### src/rtl/toggle_handshake_rx.sv
// ---------------------------------------------------------------------------
// toggle_handshake_rx
//
// Receiving end of a two-phase (toggle) request/acknowledge link. The sender
// flips req_tgl once per request and holds req_data stable until ack_tgl
// flips back. This block synchronises req_tgl into the clk domain and spots
// each level change. It then captures req_data and presents the word on a
// valid/ready port. When the consumer takes the word, it flips ack_tgl.
//
// Parameters:
//   SYNC_STAGES - flops in the req_tgl synchroniser (2 or more)
//   DATA_W      - payload width
//
// Ports:
//   clk         - rising-edge clock
//   rst         - synchronous reset, active-high
//   req_tgl     - request toggle from the sender (asynchronous to clk)
//   req_data    - request payload, stable by protocol while a request is open
//   ack_tgl     - acknowledge toggle back to the sender
//   out_data    - captured word
//   out_valid   - out_data holds an unconsumed word
//   out_ready   - consumer accepts out_data when out_valid is high
//   busy        - same as out_valid
//   overrun_cnt - (TOGGLE_HANDSHAKE_RX_OVERRUN_EN only) saturating count of
//                 req_tgl changes seen while a word was still being held
//
// Optional feature macro: TOGGLE_HANDSHAKE_RX_OVERRUN_EN
// ---------------------------------------------------------------------------
module toggle_handshake_rx #(
    parameter int SYNC_STAGES = 2,
    parameter int DATA_W      = 8
) (
    input  logic              clk,
    input  logic              rst,
    input  logic              req_tgl,
    input  logic [DATA_W-1:0] req_data,
    output logic              ack_tgl,
    output logic [DATA_W-1:0] out_data,
    output logic              out_valid,
    input  logic              out_ready,
    output logic              busy
`ifdef TOGGLE_HANDSHAKE_RX_OVERRUN_EN
    ,
    output logic [7:0]        overrun_cnt
`endif
);

    localparam logic [0:0] IDLE = 1'b0;
    localparam logic [0:0] HOLD = 1'b1;

    logic [SYNC_STAGES-1:0] sync;
    logic                   s;
    logic                   req_last;
    logic                   det;
    logic [0:0]             state;

    // Plain shift chain with nothing between the stages, so every stage can
    // settle out of metastability. req_data is not synchronised: the protocol
    // keeps it stable long before the toggle reaches s.
    always_ff @(posedge clk) begin
        if (rst) begin
            sync <= '0;
        end else begin
            sync <= {sync[SYNC_STAGES-2:0], req_tgl};
        end
    end

    assign s   = sync[SYNC_STAGES-1];
    assign det = (s != req_last);

    // Two-state handshake. req_last is updated only on capture. A toggle that
    // arrives while a word is held is therefore evaluated on return to IDLE,
    // and an even number of such toggles cancels out.
    always_ff @(posedge clk) begin
        if (rst) begin
            state    <= IDLE;
            req_last <= 1'b0;
            ack_tgl  <= 1'b0;
            out_data <= '0;
        end else if (state == IDLE) begin
            if (det) begin
                out_data <= req_data;
                req_last <= s;
                state    <= HOLD;
            end
        end else begin
            if (out_ready) begin
                ack_tgl <= ~ack_tgl;
                state   <= IDLE;
            end
        end
    end

    // The state flop itself is the valid flag, so busy and out_valid are
    // registered without any extra flop.
    assign out_valid = (state == HOLD);
    assign busy      = out_valid;

`ifdef TOGGLE_HANDSHAKE_RX_OVERRUN_EN
    logic s_prev;

    // Count every change of s that arrives while a word is still held. These
    // are sender protocol violations that the handshake itself cannot report.
    always_ff @(posedge clk) begin
        if (rst) begin
            s_prev      <= 1'b0;
            overrun_cnt <= 8'd0;
        end else begin
            s_prev <= s;
            if ((state == HOLD) && (s != s_prev) && (overrun_cnt != 8'hFF)) begin
                overrun_cnt <= overrun_cnt + 8'd1;
            end
        end
    end
`endif

endmodule

### config.mk
export PLATFORM = ihp-sg13g2
export DESIGN_NAME = toggle_handshake_rx
export DESIGN_NICKNAME = d
export VERILOG_FILES = /design/src/rtl/toggle_handshake_rx.sv
export SDC_FILE = /design/constraint.sdc
export NUM_CORES = 1
export LEC_CHECK = 0
export ABC_AREA = 1
export BUFFER_PORTS_ARGS = -buffer_cell sg13g2_buf_2
export CAP_MARGIN = 0
export CORE_AREA = 20 20 83 86
export CTS_CLUSTER_DIAMETER = 30
export CTS_CLUSTER_SIZE = 4
export DETAILED_ROUTE_END_ITERATION = 7
export DIE_AREA = 0 0 103 106
export SYNTH_ARGS = -nofsm -noshare
export SYNTH_HDL_FRONTEND = slang
export SYNTH_SLANG_ARGS = --single-unit
### constraint.sdc
create_clock -name clk -period 0.8 [get_ports clk]
set_clock_uncertainty 0.1 [all_clocks]
set_input_delay 0.16 -clock clk [delete_from_list [all_inputs] [get_ports clk]]
set_output_delay 0.16 -clock clk [all_outputs]
set_load 0.01 [all_outputs]
==> metrics.md, run 1 <==
| Metric | Value |
|---|---|
| Status | `finished, violations left` |
| Failing checks | `setup timing` |
| Post-route antenna net violation count | `0` |
| CP bufs+invs | `2` |
| CP max-delay cell | `dfrbpq_2` |
| Grt total ovfl | `0` |
| Yosys top cell area share | `55.5%` |
| Most numerous cell in the Yosys netlist | `dfrbpq_1` |
| Cells after Synth | `72` |
| Initial DRC count | `33` |
| GR peak layer | `Metal2` |
| Setup ws final | `-107 ps` |
| Total GRT Usage | `2.95%` |
| Metal4 Use GR | `0%` |
| Metal3 WL | `974 microns` |
| Metal4 Wirelength | `3 microns` |
| Worst-path clk slew | `80 ps` |
| TAP cells | `0` |
| Register area share after synthesis | `55.5%` |
| TritonCTS clock tree | `done` |
| Chip width | `103 microns` |
| Post-synth cell types | `17` |
| Fillers | `244` |
| Cts-stage hold buffer count | `0` |
| Nets | `134` |
| HPWL Detailed | `1.80 mm` |
| Max-cap viol count | `0` |
| Placer congestion estimate | `0.504` |
| Mean post-synth cell area | `16.0 sq um` |
| Vias per cell | `4.44` |
| Synthesized area | `1150 sq um` |
| CP Class | `reg2reg` |
| Fin Setup TNS | `-797 ps` |
| Core Region | `3770 sq um` |
| Initial Util | `30.4%` |
| Grt Metal3 use | `5.17%` |
| Max-fanout violation count | `0` |
| # rows | `16` |
| Final Power | `1.41 mW` |
| Area grow syn2layout | `44.7%` |
| Final Max Tran Viols | `0` |
| Final Hold Viols | `0` |
| Worst min path class | `in2reg` |
| Root buffer cell | `buf_2` |
| Num ports | `23` |
| Peak supply drop | `6.22 mV` |
| Synth area leader | `dfrbpq_1` |
| Final period util | `113%` |
| Critical Path AT | `870 ps` |
| Largest net degree at the start of global routing | `9` |
| Clock share of power | `15.4%` |
| Die area | `10900 sq um` |
| Post-route insts no fill | `121` |
| Final setup vio count | `11` |
| Crit path cell chain | `inv_2, nand2_2, nand3_1, buf_2, nand2b_1, nor2b_2` |
| Worst Tran Pin Value | `136 ps` |
| DR vias | `537` |
| Part of the power in combinational logic | `17.2%` |
| Synth top area cells | `dfrbpq_1, nor2b_1, nand4_1` |
| DRC viols | `0` |
| RSZ-0062 raised after global routing | `true` |
| Metal2 Usage GRT | `6.85%` |
| Skew-Pair Late Insertion Delay | `180 ps` |
| WL final | `2.26 mm` |
| CTS buffer count | `3` |
| WHS Path Cells | `2` |
| Pre-antenna DRT Iters | `4` |
| Commonest cells in the netlist | `dfrbpq_1, nor2b_1, inv_1` |
| #FFs+latches synth | `13` |
| PD cells | `850 nW/um^2` |
| Switching power | `253 uW` |
| Initial antenna violation count | `0` |
| First-pass GRT wire length | `3.43 mm` |
| Top delay family on crit path | `simple AND/OR/NAND/NOR gates` |
| Sw Ratio | `17.9%` |
| Metal2 Wirelength | `1.28 mm` |
| DP Cell Count | `115` |
| Synth warn | `1` |
| Buffers on Ports | `22` |
| Number of global-route vias before repair | `597` |
| Internal power | `1.16 mW` |
| Proportion of layout cells with a drive suffix above 1 | `36.4%` |
| Slew headroom | `94.6%` |
| CP Depth | `6` |
| CP max stage delay | `220 ps` |
| Drt wl/cell | `18.6 microns` |
| Crit path max fanout | `4` |
| CP Data Required Time | `760 ps` |
| Sequential share of power | `67.4%` |
| LEAKAGE | `140 nW` |
| R2R depth | `6` |
| H-tree depth | `1` |
| Tmin final | `907 ps` |
| Fin Hold WS | `21.1 ps` |
| Die H | `106 microns` |
| N_diodes | `0` |
| Startpoint Class | `flip-flop` |
| Synth Flop Type | `dfrbpq_1` |
| Crit. End Element | `flip-flop` |
| Max Freq | `1100 MHz` |
| Clk sinks | `13` |
| Maximum clock path buffer count | `2` |
## sequential cells by signal (all words and copies together) (netlist names)
name and flops:
out_data 8, ack_tgl 1, busy 1, sync 2, req_last 1
## through the flow
| stage | setup WS (ps) | util, % | instance area (sq um) |
|---|---|---|---|
| floorplan | -8.93 | - | 1240 |
| global placement | -36.2 | 40.0 | 1510 |
| detailed placement | -58.3 | 40.0 | 1510 |
| CTS | -70.9 | 42.6 | 1610 |
| global route | -180 | 44.0 | 1660 |
| finish | -107 | 44.0 | 1660 |
## final timing paths
kind | slack (ps) | start | to
min reg2reg | 170 | sync[0]$_SDFF_PP0_ | sync[1]$_SDFF_PP0_
max reg2reg | -110 | sync[1]$_SDFF_PP0_ | out_data[3]$_SDFFE_PP0P_
max | -110 | sync[1]$_SDFF_PP0_ | out_data[3]$_SDFFE_PP0P_
min | 20 | rst | busy$_SDFF_PP0_
## metal layers
layer	vias up	part of all wire, %
Metal5	-	0
Metal4	0	0.13
Metal3	2	43
Metal2	214	57
Metal1	321	-
## power by group through the flow
stage	combinational [mW]	clock (mW)	sequential, mW
floorplan	0.107	0	0.979
global placement	0.198	0	0.969
detailed placement	0.200	0	0.971
CTS	0.226	0.222	0.952
global route	0.268	0.247	0.953
finish	0.243	0.217	0.953
## final cells by class
| class | count | area, sq um | share of cell area, % |
|---|---|---|---|
| multi-input combinational | 44 | 435 | 26.2 |
| tie | 13 | 94.3 | 5.68 |
| clock inverter | 1 | 5.44 | 0.328 |
| sequential | 13 | 642 | 38.6 |
| timing repair buffer | 35 | 383 | 23.0 |
| clock buffer | 3 | 27.2 | 1.64 |
| inverter | 12 | 74.4 | 4.48 |
## cell usage in the layout (no fill, tap or decap), types with 3 or more instances in the layout
master,netlist,final
buf_2,0,26
tiehi,1,13
inv_1,9,10
dfrbpq_1,13,10
nand4_1,8,8
nand2_1,8,8
nand2b_1,8,8
buf_1,1,8
nor2b_1,10,7
nor2b_2,0,3
dfrbpq_2,0,3
buf_8,0,3
## timing repair
| action | in CTS | in global routing |
|---|---|---|
| setup endpoints to repair | 10 | 12 |
| setup buffers | 3 | 0 |
| gates resized for setup | 7 | 7 |
| pin swaps | 1 | 3 |
## kinds of logic after synthesis
| kind of cell | synth area share, % |
|---|---|
| flip-flops | 55.5 |
| buffers and inverters | 8.06 |
| other | 0.632 |
| AND/OR/NAND/NOR | 32.7 |
| AO/OA/AOI/OAI | 3.16 |
No activity file was read; power rests on OpenSTA's default activity.
==> run 2: changes to the inputs <==
--- a/config.mk
+++ b/config.mk
@@ -13,6 +13,7 @@
 export CTS_CLUSTER_SIZE = 4
 export DETAILED_ROUTE_END_ITERATION = 7
 export DIE_AREA = 0 0 103 106
+export RECOVER_POWER = 50
 export SYNTH_ARGS = -nofsm -noshare
 export SYNTH_HDL_FRONTEND = slang
 export SYNTH_SLANG_ARGS = --single-unit
==> run 2 against run 1 <==
Effect of this change:
- the flow still finishes with violations (setup timing)
- flip-flop and latch count unchanged
- core utilization decreased by 0.14 points
- largest cell class unchanged
- final cell count unchanged
- non-clock buffer count unchanged
- combinational power about the same
- power decreased by 0.21%
- worst hold slack about the same
- global-route usage unchanged
==> metrics.md, run 2 (synthesis gave the netlist of run 1 again) <==
| Metric | Value |
|---|---|
| Largest net degree at the start of global routing | `9 (unchanged)` |
| Drt wl/cell | `18.6 microns (-0.18%)` |
| Number of flip-flops under the largest register name | `8 (unchanged)` |
| Number of global-route vias before repair | `597 (unchanged)` |
| Crit path max fanout | `4 (unchanged)` |
| Post-layout util | `43.9% (-0.14 points)` |
| Pre-antenna DRT Iters | `4 (unchanged)` |
| Internal power | `1.16 mW (-0.23%)` |
| Max Freq | `1100 MHz (about the same)` |
| Maximum clock path buffer count | `2 (unchanged)` |
| Most common cell after layout, fill and taps aside | `buf_2` |
| R2R depth | `6 (unchanged)` |
| HPWL Detailed | `1.80 mm (unchanged)` |
| Worst Tran Pin Value | `136 ps (+0.000238 ps)` |
| Nets | `134 (unchanged)` |
| Worst-path clk slew | `80 ps (about the same)` |
| Clk sinks | `13 (unchanged)` |
| DRC viols | `0 (unchanged)` |
| Switching power | `253 uW (-0.14%)` |
| CP Launch Point | `sync[1]$_SDFF_PP0_` |
| LEAKAGE | `140 nW (-0.18%)` |
| First-pass GRT wire length | `3.43 mm (unchanged)` |
| Fin Setup TNS | `-792 ps (+4.31 ps)` |
| Skew-Pair Late Insertion Delay | `180 ps (about the same)` |
| Post-Place Cell Area | `1510 sq um (unchanged)` |
| Initial DRC count | `32 (-3.0%)` |
| Final Hold Viols | `0 (unchanged)` |
| Vias per cell | `4.43 (-0.19%)` |
| Peak supply drop | `6.22 mV (about the same)` |
| Total GRT Usage | `2.95% (unchanged)` |
| Final Power | `1.41 mW (-0.21%)` |
| Part of the power in combinational logic | `17.0% (-0.2 points)` |
| Most frequent cells in the layout | `buf_2, tiehi, buf_1` |
| Final Max Tran Viols | `0 (unchanged)` |
| DP Cell Count | `115 (unchanged)` |
| Reg2reg setup slack | `-110 ps (about the same)` |
| Buffers on Ports | `22 (unchanged)` |
| TritonCTS clock tree | `done` |
| CTS buffer count | `3 (unchanged)` |
| WL final | `2.25 mm (-0.18%)` |
| CP Class | `reg2reg` |
| R2r endpoint | `out_data[3]$_SDFFE_PP0P_` |
| Reg-to-reg critical path startpoint | `sync[1]$_SDFF_PP0_` |
| Sequential share of power | `67.6% (+0.2 points)` |
| Post-route antenna net violation count | `0 (unchanged)` |
| Failing checks | `setup timing` |
| Fillers | `245 (+0.41%)` |
| Crit. End Element | `flip-flop` |
| Startpoint Class | `flip-flop` |
| Proportion of layout cells with a drive suffix above 1 | `33.9% (-2.5 points)` |
| DR vias | `536 (-0.19%)` |
| Cts-stage hold buffer count | `0 (unchanged)` |
| Num ports | `23 (unchanged)` |
| Tmin final | `906 ps (-0.728 ps)` |
| # rows | `16 (unchanged)` |
| Core Region | `3770 sq um (unchanged)` |
| Grt total ovfl | `0 (unchanged)` |
| Setup ws final | `-106 ps (+0.728 ps)` |
| Status | `finished, violations left` |
| Post-route insts no fill | `121 (unchanged)` |
| N_diodes | `0 (unchanged)` |
| PD cells | `851 nW/um^2 (+0.12%)` |
| Final Cell Area | `1660 sq um (-0.33%)` |
| Clock share of power | `15.4% (about the same)` |
| Slew headroom | `94.6% (about the same)` |
| Die area | `10900 sq um (unchanged)` |
| Initial antenna violation count | `0 (unchanged)` |
| Sw Ratio | `17.9% (about the same)` |
| Crit path to | `out_data[3]$_SDFFE_PP0P_` |
| H-tree depth | `1 (unchanged)` |
| Final period util | `113% (about the same)` |
| Critical hold path startpoint | `rst` |
| Chip width | `103 microns (unchanged)` |
| Most flop-heavy register | `out_data` |
| Critical Path AT | `870 ps (about the same)` |
| Worst min path class | `in2reg` |
| Max-fanout violation count | `0 (unchanged)` |
| RSZ-0062 raised after global routing | `true` |
| TAP cells | `0 (unchanged)` |
| Die H | `106 microns (unchanged)` |
| Max-cap viol count | `0 (unchanged)` |
| Root buffer cell | `buf_2` |
| Placer congestion estimate | `0.504 (unchanged)` |
| Area grow syn2layout | `44.2%` |
| Final setup vio count | `11 (unchanged)` |
| Biggest regs | `out_data: 8 flops, sync: 2 flops` |
| CP Data Required Time | `760 ps (about the same)` |
| Initial Util | `30.4% (unchanged)` |
==> run 2: changes by cell type in the layout (fill, tap and decap cells not counted) <==
cell / delta
buf_2: -3
buf_1: +3
==> run 2: power by group through the flow <==
| stage | registers (mW) | logic, mW | clock network, mW |
|---|---|---|---|
| final | 0.953 | 0.240 | 0.217 |
| after global routing | 0.953 | 0.265 | 0.247 |
| after CTS | 0.952 | 0.226 | 0.222 |
| after detailed placement | 0.971 | 0.200 | 0 |
| after global placement | 0.969 | 0.198 | 0 |
| after floorplan | 0.979 | 0.107 | 0 |
==> run 2: repair_timing <==
action,4_1_cts,5_1_grt
gates resized for setup,7,7
setup buffers,3,0
endpoints found under the setup margin,10,12
pin swaps,1,3
endpoints found under the hold margin,0,0
==> run 2: cell type report <==
cell class / count / area [sq um] / share of cell area [%]
inverter: 12 / 74.4 / 4.49
sequential: 13 / 642 / 38.8
timing repair buffer: 35 / 377 / 22.8
clock buffer: 3 / 27.2 / 1.64
multi-input combinational: 44 / 435 / 26.3
tie: 13 / 94.3 / 5.70
clock inverter: 1 / 5.44 / 0.329
==> run 2: worst max-delay path, cell delays in order (launching register included) <==
cell	delay, ps
dfrbpq_2	220
inv_2	30
nand2_2	30
nand3_1	140
buf_2	140
nand2b_1	40
nor2b_2	100
==> run 2: per-stage QoR <==
stage | setup slack, ps | hold WS [ps]
6_report | -106 | 21.5
2_1_floorplan | -8.93 | 113
4_1_cts | -70.9 | 19.4
3_5_place_dp | -58.3 | 152
5_1_grt | -180 | 12.4
3_3_place_gp | -36.2 | 149
==> run 2: how the worst min path moves through the flow <==
stage               depth (start not counted)  slack [ps]            endpoint
floorplan                                   1         110     busy$_SDFF_PP0_
global placement                            1         150  sync[1]$_SDFF_PP0_
detailed placement                          1         150  sync[1]$_SDFF_PP0_
CTS                                         2          20     busy$_SDFF_PP0_
global route                                2          10     busy$_SDFF_PP0_
finish                                      2          20     busy$_SDFF_PP0_
==> run 2: layer usage <==
layer	track usage [%]	vias to the layer above	wire, microns
Metal4	0	0	6
Metal2	6.85	211	1270
Metal1	-	321	-
Metal5	0	-	0
Metal3	5.17	4	971
==> run 3: changes to the inputs <==
--- a/config.mk
+++ b/config.mk
@@ -8,11 +8,11 @@
 export ABC_AREA = 1
 export BUFFER_PORTS_ARGS = -buffer_cell sg13g2_buf_2
 export CAP_MARGIN = 0
-export CORE_AREA = 20 20 83 86
+export CORE_AREA = 24 24 87 90
 export CTS_CLUSTER_DIAMETER = 30
 export CTS_CLUSTER_SIZE = 4
 export DETAILED_ROUTE_END_ITERATION = 7
-export DIE_AREA = 0 0 103 106
+export DIE_AREA = 0 0 111 114
 export RECOVER_POWER = 50
 export SYNTH_ARGS = -nofsm -noshare
 export SYNTH_HDL_FRONTEND = slang
==> run 3 against run 2 <==
Effect of this change:
- the flow still finishes with violations (setup timing)
- count of clock-buffer cells in the layout unchanged
- clock power down 4%
- non-clock buffer count grew 3
- combinational power about the same
- largest power group unchanged
==> metrics.md, run 3 (synthesis gave the netlist of run 1 again) <==
| Metric | Value |
|---|---|
| Worst min path class | `in2reg` |
| Pre-CTS setup slack | `-61.4 ps (-3.17 ps)` |
| Root buffer cell | `buf_2` |
| DRC viols | `0 (unchanged)` |
| Maximum clock path buffer count | `2 (unchanged)` |
| Final Hold Viols | `0 (unchanged)` |
| WL final | `2.39 mm (+6.1%)` |
| CTS buffer count | `3 (unchanged)` |
| H-tree depth | `1 (unchanged)` |
| Final setup vio count | `10 (-1)` |
| Core Region | `3800 sq um (+0.77%)` |
| Worst Tran Pin Value | `124 ps (-12.1 ps)` |
| Highest metal used | `Metal3` |
| Most common cell after layout, fill and taps aside | `buf_2` |
| Biggest regs | `out_data: 8 flops, sync: 2 flops` |
| Initial DRC count | `17 (-47%)` |
| Storage cell area | `642 sq um (unchanged)` |
| Critical Path AT | `830 ps (-40 ps)` |
| Number of global-route vias before repair | `598 (+0.17%)` |
| Largest net degree at the start of global routing | `9 (unchanged)` |
| Die area | `12700 sq um (+16%)` |
| Max-fanout violation count | `0 (unchanged)` |
| Initial Util | `30.2% (-0.23 points)` |
| First-pass GRT wire length | `3.82 mm (+11%)` |
| Metal2 Wirelength | `1.24 mm (-2.6%)` |
| CP max stage delay | `210 ps (about the same)` |
| Number of flip-flops under the largest register name | `8 (unchanged)` |
| Status | `finished, violations left` |
| CP Data Required Time | `760 ps (about the same)` |
| N_diodes | `0 (unchanged)` |
| Most flop-heavy register | `out_data` |
| Clk sinks | `13 (unchanged)` |
| TAP cells | `0 (unchanged)` |
| PD cells | `838 nW/um^2 (-1.6%)` |
| CP Class | `reg2reg` |
| Final Max Tran Viols | `0 (unchanged)` |
| # rows | `16 (unchanged)` |
| Die H | `114 microns (+7.5%)` |
| HPWL Detailed | `1.87 mm (+3.5%)` |
| Post-layout util | `43.9% (+0.047 points)` |
| Drt wl/cell | `19.3 microns (+3.5%)` |
| Post-route antenna net violation count | `0 (unchanged)` |
| Startpoint Class | `flip-flop` |
| Max Freq | `1140 MHz (+3.3%)` |
| Buffers on Ports | `22 (unchanged)` |
| Placer congestion estimate | `0.519 (+3.1%)` |
| Fin Setup TNS | `-543 ps (+250 ps)` |
| Post-Place Cell Area | `1520 sq um (+0.96%)` |
| CP Launch Point | `req_last$_SDFFE_PP0P_` |
| Proportion of layout cells with a drive suffix above 1 | `32.3% (-1.6 points)` |
| Setup ws final | `-77.3 ps (+29.0 ps)` |
| Grt total ovfl | `0 (unchanged)` |
| Num ports | `23 (unchanged)` |
| CP max-delay cell | `dfrbpq_2` |
| Chip width | `111 microns (+7.8%)` |
| Most frequent cells in the layout | `buf_2, tiehi, buf_1` |
| Final Cell Area | `1670 sq um (+0.88%)` |
| Peak supply drop | `4.00 mV (-36%)` |
| DR vias | `559 (+4.3%)` |
| Area grow syn2layout | `45.5%` |
| RSZ-0062 raised after global routing | `true` |
| Failing checks | `setup timing` |
| Crit path max fanout | `5 (+1)` |
| LEAKAGE | `140 nW (about the same)` |
| Total GRT Usage | `2.83% (-0.11 points)` |
| Crit. End Element | `flip-flop` |
| Final period util | `110% (-3.6 points)` |
| Worst-path clk slew | `70 ps (about the same)` |
| Skew-Pair Late Insertion Delay | `170 ps (about the same)` |
| Nets | `137 (+2.2%)` |
| Metal3 WL | `1.15 mm (+18%)` |
| Metal4 Wirelength | `0 microns (-100%)` |
| Crit path cell chain | `inv_2, nand2_2, nand3_1, buf_4, nand2b_1, nor2b_1` |
| TritonCTS clock tree | `done` |
| Area of the multi-input gates | `428 sq um (-1.7%)` |
| Critical hold path startpoint | `rst` |
| Tmin final | `877 ps (-29.0 ps)` |
| Vias per cell | `4.51 (+1.8%)` |
| Max-cap viol count | `0 (unchanged)` |
| Pre-antenna DRT Iters | `4 (unchanged)` |
| Slew headroom | `95.1% (+0.48 points)` |
| Initial antenna violation count | `0 (unchanged)` |
| Fillers | `254 (+3.7%)` |
| Reg-to-reg critical path startpoint | `req_last$_SDFFE_PP0P_` |
## run 3: critical path, delay by kind of cell, from the launching register on
family / cells / cell delay [ps]
flip-flops: 1 / 210
AND/OR/NAND/NOR: 4 / 290
buffers and inverters: 2 / 160
## run 3: metrics by stage
step / hold slack (ps) / std cells / total power, mW
after CTS: 19.8 / 124 / 1.41
after global placement: 148 / 114 / 1.17
final: 37.0 / 124 / 1.40
after detailed placement: 152 / 114 / 1.18
after global routing: 6.22 / 124 / 1.48
after floorplan: 113 / 84 / 1.09
## run 3: path summary, 6_finish.rpt
path	to	cells past startpoint	slack (ps)
worst max-delay path	out_data[5]$_SDFFE_PP0P_	6	-80
worst min-delay path	sync[0]$_SDFF_PP0_	2	40
worst max register to register	out_data[5]$_SDFFE_PP0P_	6	-80
worst min register to register	sync[1]$_SDFF_PP0_	1	170
## run 3: metal layers
layer	global-route usage [%]	up-vias
Metal5	0	-
Metal4	0	0
Metal3	4.72	0
Metal1	-	327
Metal2	6.90	232
## run 3: repair_timing
action,4_1_cts,5_1_grt
endpoints found under the setup margin,11,14
resized for setup,5,3
setup buffers,6,0
endpoints found under the hold margin,0,1
pin swaps,1,2
hold buffers,0,1
## run 3: final cells by class
cell class / count / share of cell area [%]
flip-flops and latches: 13 / 38.4
multi-input cells: 44 / 25.6
repair buffers: 38 / 23.9
tie cells: 13 / 5.65
inverters: 12 / 4.45
clock buffers: 3 / 1.63
clock inverters: 1 / 0.326
## run 3: report_power, final
part	internal, mW	switching, mW	total, mW
registers	0.936	0.0165	0.953
logic	0.138	0.100	0.239
clock network	0.0791	0.129	0.209
